[config.mk]
export PLATFORM = asap7
export DESIGN_NAME = ram_fifo_ctrl
export DESIGN_NICKNAME = d
export VERILOG_FILES = /design/src/rtl/ram_fifo_pkg.sv /design/src/rtl/ram_fifo_ctrl.sv
export SDC_FILE = /design/constraint.sdc
export NUM_CORES = 1
export LEC_CHECK = 0
export BUFFER_PORTS_ARGS = -buffer_cell BUFx2_ASAP7_75t_R
export CAP_MARGIN = 20
export CORE_MARGIN = 2
export CORE_UTILIZATION = 52
export CORNER = BC
export DETAILED_ROUTE_END_ITERATION = 16
export GPL_TIMING_DRIVEN = 0
export PLACE_DENSITY = 0.81
export RECOVER_POWER = 25
export SLEW_MARGIN = 20
export SYNTH_ARGS = -nofsm -noshare
export SYNTH_HDL_FRONTEND = slang
export SYNTH_SLANG_ARGS = --single-unit
[constraint.sdc]
# times in ps, capacitances in fF
create_clock -name i_clk -period 310 [get_ports i_clk]
set_clock_uncertainty 15 [all_clocks]
set_input_delay 0 -clock i_clk [delete_from_list [all_inputs] [get_ports i_clk]]
set_output_delay 0 -clock i_clk [all_outputs]
set_load 1 [all_outputs]
[src/rtl/ram_fifo_pkg.sv]
// Shared constants and FSM encoding for the RAM-backed streaming FIFO.
// The default sizes match the 64x8 single-port RAM that sits behind the controller.
package ram_fifo_pkg;

    localparam int unsigned AW    = 6;
    localparam int unsigned DW    = 8;
    localparam int unsigned DEPTH = 1 << AW;

    typedef enum logic {
        IDLE  = 1'b0,
        FETCH = 1'b1
    } fifo_state_e;

endpackage

[src/rtl/ram_fifo_ctrl.sv]
// Valid/ready FIFO controller that uses an external single-port RAM as circular storage
// and prefetches the oldest byte into an output register.
module ram_fifo_ctrl #(
    parameter int unsigned AW = ram_fifo_pkg::AW,
    parameter int unsigned DW = ram_fifo_pkg::DW
) (
    input  logic          i_clk,
    input  logic          i_rst_n,
    input  logic          i_in_valid,
    output logic          o_in_ready,
    input  logic [DW-1:0] i_in_data,
    output logic          o_out_valid,
    input  logic          i_out_ready,
    output logic [DW-1:0] o_out_data,
    output logic [AW:0]   o_count,
    output logic          o_full,
    output logic          o_empty,
    output logic          o_ram_cs,
    output logic          o_ram_we,
    output logic [AW-1:0] o_ram_addr,
    output logic [DW-1:0] o_ram_wdata,
    input  logic [DW-1:0] i_ram_rdata
);

    import ram_fifo_pkg::*;

    fifo_state_e   r_state;
    logic [AW-1:0] r_wr_ptr;
    logic [AW-1:0] r_rd_ptr;
    logic [AW:0]   r_count;
    logic          r_out_valid;
    logic [DW-1:0] r_out_data;

    logic w_fetch_pend;
    logic w_full;
    logic w_slot_free;
    logic w_rd_issue;
    logic w_wr_issue;

    assign w_fetch_pend = (r_state == FETCH);
    // r_count never exceeds DEPTH, so its top bit alone marks full.
    assign w_full       = r_count[AW];
    assign w_slot_free  = ~w_fetch_pend & (~r_out_valid | i_out_ready);
    assign w_rd_issue   = i_rst_n & (r_count != '0) & w_slot_free;
    assign o_in_ready   = i_rst_n & ~w_full & ~w_rd_issue;
    assign w_wr_issue   = i_in_valid & o_in_ready;

    assign o_out_valid  = r_out_valid;
    assign o_out_data   = r_out_data;
    assign o_count      = r_count;
    assign o_full       = w_full;
    assign o_empty      = (r_count == '0) & ~w_fetch_pend & ~r_out_valid;

    // One RAM access per cycle; a pending read always wins over a write.
    always_comb begin
        o_ram_cs    = 1'b0;
        o_ram_we    = 1'b0;
        o_ram_addr  = '0;
        o_ram_wdata = '0;
        if (w_rd_issue) begin
            o_ram_cs   = 1'b1;
            o_ram_addr = r_rd_ptr;
        end else if (w_wr_issue) begin
            o_ram_cs    = 1'b1;
            o_ram_we    = 1'b1;
            o_ram_addr  = r_wr_ptr;
            o_ram_wdata = i_in_data;
        end
    end

    always_ff @(posedge i_clk) begin
        if (!i_rst_n) begin
            r_state     <= IDLE;
            r_wr_ptr    <= '0;
            r_rd_ptr    <= '0;
            r_count     <= '0;
            r_out_valid <= 1'b0;
            r_out_data  <= '0;
        end else begin
            if (w_rd_issue) begin
                r_rd_ptr <= r_rd_ptr + 1'b1;
                r_count  <= r_count - 1'b1;
            end else if (w_wr_issue) begin
                r_wr_ptr <= r_wr_ptr + 1'b1;
                r_count  <= r_count + 1'b1;
            end

            case (r_state)
                IDLE: begin
                    if (w_rd_issue) begin
                        r_state <= FETCH;
                    end
                    if (r_out_valid && i_out_ready) begin
                        r_out_valid <= 1'b0;
                    end
                end
                FETCH: begin
                    r_state     <= IDLE;
                    r_out_data  <= i_ram_rdata;
                    r_out_valid <= 1'b1;
                end
                default: r_state <= IDLE;
            endcase
        end
    end

endmodule

## Word-level counts from Yosys, hierarchy flattened

Index checks and enable logic that the tools add are counted.

| word-level totals | value |
|---|---|
| output and inout bits | 35 |
| bits of input ports | 20 |
| word-level logic and storage cells | 42 |
| flip-flop bits (word level) | 29 |

| cells by class | value |
|---|---|
| bitwise logic cells | 13 |
| eq/ne operators | 1 |
| reduce and logical (&&, ||, !) cells | 5 |
| multiplexer cells | 13 |
| add/subtract/negate cells | 4 |

Operators by type and width:

| kind | count |
|---|---|
| two-way mux 8 bit | 2 |
| two-way mux 7 bit | 2 |
| adder 6 x 1 -> 6 bit, second input constant | 2 |
| two-way mux 6 bit | 2 |
| bitwise AND 1 bit | 8 |
| adder 7 x 1 -> 7 bit, second input constant | 1 |
| zero test 7 bit | 1 |
| nonzero test 7 bit | 1 |
| subtractor 7 x 1 -> 7 bit, second input constant | 1 |
| two-way mux 1 bit | 5 |
| inverter 1 bit | 4 |
| one-hot mux 1 bit (2 select lines) | 2 |
| != test 2 x 1 -> 1 bit, second input constant | 1 |
| AND reduction 2 bit | 1 |
| nonzero test 2 bit | 1 |
| logical AND 1 bit | 1 |
| OR 1 bit | 1 |

## Depth between registers and ports, before layout

| logic depth | value |
|---|---|
| depth after elaboration | 9 |
| depth in mapped cells | 7 |
| depth with buffers taken out | 6 |

## Worst setup path before layout

Ideal clock, no wire load.

| timing | value |
|---|---|
| path type | register -> register |
| start point | register r_count[4] (netlist: o_count[4]) |
| end point | register r_wr_ptr[4] |
| cell stages (with the launch flop) | 7 |
| required time | 280.0 ps |
| setup time | 15.0 ps |
| path slack | 79.8 ps |
| clock period less this slack | 230.2 ps |
| path buffers | 0 |
| arrival | 200.1 ps |
| cells stage by stage | DFFHQNx1 > AND4x1 > AO211x2 > INVx5 > OR4x1 > XOR2x2 > AND2x2 |

| between the ends | value |
|---|---|
| word-level cells in the longest chain between the ends | 7 |

Ends and longest elaborated chain:

| item | RTL line | source |
|---|---|---|
| from (decl) | ram_fifo_ctrl.sv:30 | `logic [AW:0] r_count;` |
| from (signal assigned) | ram_fifo_ctrl.sv:82 | `r_count <= r_count - 1'b1;` |
| from (signal assigned) | ram_fifo_ctrl.sv:85 | `r_count <= r_count + 1'b1;` |
| nonzero test 7 bit * | ram_fifo_ctrl.sv:44 | `assign w_rd_issue = i_rst_n & (r_count != '0) & w_slot_free;` |
| bitwise AND 1 bit * (2 in series) | ram_fifo_ctrl.sv:44 |  |
| inverter 1 bit * | ram_fifo_ctrl.sv:45 | `assign o_in_ready = i_rst_n & ~w_full & ~w_rd_issue;` |
| bitwise AND 1 bit | ram_fifo_ctrl.sv:45 |  |
| bitwise AND 1 bit | ram_fifo_ctrl.sv:46 | `assign w_wr_issue = i_in_valid & o_in_ready;` |
| AND reduction 2 bit (no line) * | -- |  |
| to (signal assigned) | ram_fifo_ctrl.sv:84 | `r_wr_ptr <= r_wr_ptr + 1'b1;` |
| to (decl) | ram_fifo_ctrl.sv:28 | `logic [AW-1:0] r_wr_ptr;` |

Mark *: on every way between the ends. The rest lies on a longest branch, timed or not.
A chain may end at the register's enable or synchronous reset.

## Worst setup path in the final report

| timing | value |
|---|---|
| start point | register r_count[3] (netlist: o_count[3]) |
| end point | output port o_ram_wdata[4] |

| between the ends | value |
|---|---|
| word-level cells in the longest chain between the ends | 8 |

Ends and longest elaborated chain:

| item | RTL line | source |
|---|---|---|
| nonzero test 7 bit * | ram_fifo_ctrl.sv:44 |  |
| bitwise AND 1 bit * (2 in series) | ram_fifo_ctrl.sv:44 |  |
| inverter 1 bit | ram_fifo_ctrl.sv:45 |  |
| bitwise AND 1 bit | ram_fifo_ctrl.sv:45 |  |
| bitwise AND 1 bit | ram_fifo_ctrl.sv:46 |  |
| two-way mux 8 bit | ram_fifo_ctrl.sv:63 | `end else if (w_wr_issue) begin` |
| two-way mux 8 bit * | ram_fifo_ctrl.sv:60 | `if (w_rd_issue) begin` |
| to (decl) | ram_fifo_ctrl.sv:21 | `output logic [DW-1:0] o_ram_wdata,` |

Marked as above.

==> impl_metrics.toml <==
[synthesis]
synth_cell_types = 33
syn-cell-area_um2 = 23.8
syn_nets = 205
ys_seq_area_share_pct = 35.6
syn-mean-instance-area_um2 = 0.129
synth_cells = 185
ys_warn_count = 1
ys_ff_latch = 29

[detailed_routing]
wl_m4_um = 78
route.m3.wl_um = 263
wire_per_inst_um = 1.78
remaining_drc_errors = 0
vias_per_cell = 6.27
route.antenna.remaining_nets = 0
first_pass_iters = 4
routed_wl_um = 584
highest_layer = "M5"
m2_length_um = 222
drt_iter0_drc = 46
vias = 2064

[worst_hold_path]
holdPathStages = 5
min_path_type = "input pin to flop"

[setup_path]
required_ps = 295
critPathLaunchType = "flop"
crit_type = "flop to output port"
crit_top_cell = "BUFx2"
setup.worst_path.end_class = "output port"
critical_path.top_delay_family = "buffers and inverters"
cp_slowest_cell = "AO211x2"
cp.depth = 7
path_cells = "BUFx2 -> AND4x1 -> AO211x2 -> BUFx2 -> BUFx3 -> AND3x1 -> BUFx2"
crit_fanout = 10
cp.arrival_ps = 266
cp_num_buf_inv = 4
r2r_setup_slack_ps = 64
slowest_delay_ps = 39
reg2reg_depth = 7

[layout]
stdcell_area_um2 = 32.4
area_growth_pct = 36.3
fillers = 235
diodes = 0
layout-drive-gt1-share_pct = 53.7
nets = 300
multi_input_area_um2 = 13.1
finalNonFillerCells = 329
regArea_um2 = 8.46

[timing]
fin_setup_tns_ps = 0
maxSlewViolCount = 0
finalCriticalPeriod_ps = 281
rsz0062_at_grt = "false"
hold_violations = 0
setup_viol = 0
worstMarginPinSlew_ps = 62.5
post-route-period-util_pct = 90.6
holdWs_ps = 1.43
fmax_mhz = 3560
slew_headroom_pct = 80.5

[grt]
grt_max_degree = 11
grt_usage_pct = 6.17
grt-ovfl-total = 0
grt_pass1_vias = 1835
grt_pass1_wl_um = 907

[cts]
clk_pin_slew_worst_paths_ps = 24
cts_resized = 0
clockRootBuffer = "BUFx2"
cts.sinks = 29
cts_tree = "done"
clkLatencyLatePin_ps = 38
cts_buffers = 5
htree_levels = 2
cts_buffer_depth = 2

[power_and_ir_drop]
power.density_nw_per_um2 = 25200
leakage_nw = 19.8
vdd_drop_max_mv = 5.69

[placed_design]
place_area_um2 = 29.1
port_buffers = 54
hpwlAfterDp_um = 425
gp_congestion = 0.525
numPlacedInstances = 287

[floorplan]
pin_count = 55
die_x_um = 10.8
core-area_um2 = 43.4
start_util_pct = 54.8
die_area_um2 = 116
rows = 24
die_y_um = 10.8

[run_status]
status = "completed"

[job]
drv_cap = 0
## cell usage in the layout (no fill, tap or decap), types with 3 or more instances in the layout
cell type    n
BUFx2      103
DFFHQNx1    29
INVx1       20
AND3x1      17
NAND2x1     14
OR3x1       10
OA211x2     10
AND2x2       9
AO21x1       9
OAI21x1      7
OAI22x1      6
OR4x1        5
XNOR2x2      4
AND4x1       3
BUFx3        3
XOR2x2       3
OR2x2        3
OA21x2       3
## path summary, 6_finish.rpt
check | from | end
worst max-delay path | o_count[3]$_SDFFE_PN0P_ | o_ram_wdata[4]
worst min-delay path | i_ram_rdata[2] | o_out_data[2]$_SDFFE_PN0P_
worst max register to register | o_count[3]$_SDFFE_PN0P_ | r_wr_ptr[4]$_SDFFE_PN0P_
worst min register to register | r_rd_ptr[3]$_SDFFE_PN0P_ | r_rd_ptr[3]$_SDFFE_PN0P_
## repair_timing
| item | CTS | global route |
|---|---|---|
| hold buffers | 33 | 1 |
| setup buffers | 0 | 0 |
| endpoints found under the hold margin | 13 | 1 |
## Yosys cell counts
cell	number	area [um^2]
XNOR2x2	4	0.642
AND5x1	2	0.233
AO211x2	2	0.467
NAND2x2	1	0.146
AND3x1	17	1.49
AOI211x1	2	0.350
INVx1	20	0.875
NAND3x1	2	0.321
INVx2	1	0.0583
AOI21x1	1	0.117
OR4x1	5	0.510
OA211x2	10	1.17
AND2x2	9	0.787
AO221x1	2	0.292
DFFHQNx1	29	8.46
OR2x2	3	0.262
AND3x2	2	0.204
MAJx2	1	0.131
AO21x2	1	0.102
OR3x1	10	0.875
NOR2x1	1	0.0875
XOR2x2	3	0.481
BUFx3	5	0.437
BUFx6f	2	0.292
NAND2x1	14	1.22
AO21x1	9	0.787
OAI22x1	6	0.875
INVx5	1	0.102
OA22x2	1	0.146
OA21x2	3	0.306
AND4x1	3	0.306
BUFx2	6	0.437
OAI21x1	7	0.816
## metal layers
layer,vias to the layer above,track usage [%]
M1,832,-
M6,0,0
M4,25,3.13
M7,-,0
M2,1068,13.4
M3,139,11.6
M5,0,1.98
## worst min-delay path, cell delays in order
cell	delay [ps]
BUFx2	11
BUFx2	12
BUFx2	12
OA211x2	20
BUFx2	13
## power breakdown
| part | switching [mW] | internal (mW) |
|---|---|---|
| clock network | 0.0558 | 0.0738 |
| logic | 0.216 | 0.228 |
| registers | 0.0310 | 0.211 |
| total | 0.303 | 0.513 |
## logic make-up after synthesis
group                    count (synthesis)  share of synthesized area, %
XOR/XNOR                                 7                          4.72
AO/OA/AOI/OAI                           44                          22.8
AND/OR/NAND/NOR                         69                          27.1
flip-flops                              29                          35.6
adder cells (fa/ha/maj)                  1                         0.552
buffers and inverters                   35                          9.26
## registers in the layout, indices dropped and copies added, names as in the netlist
| name | flops |
|---|---|
| r_rd_ptr | 6 |
| r_wr_ptr | 6 |
| o_count | 7 |
| r_state | 1 |
| o_out_valid | 1 |
| o_out_data | 8 |
## final cells by class
| type | instances | share of cell area, % |
|---|---|---|
| well taps | 48 | 4.32 |
| flip-flops and latches | 29 | 26.1 |
| clock buffers | 7 | 2.83 |
| clock inverters | 1 | 0.225 |
| inverters | 22 | 3.19 |
| plain buffers | 13 | 3.06 |
| multi-input cells | 121 | 40.5 |
| repair buffers | 88 | 19.8 |
## stage by stage
step | total power [mW] | util [%] | setup WS, ps
global placement | 0.674 | 67.1 | 65.5
floorplan | 0.589 | - | 79.8
global route | 0.843 | 74.7 | 19.7
finish | 0.816 | 74.7 | 29.3
detailed placement | 0.677 | 67.1 | 65.7
CTS | 0.826 | 74.9 | 32.4
Power figures use the tool's default switching activity.
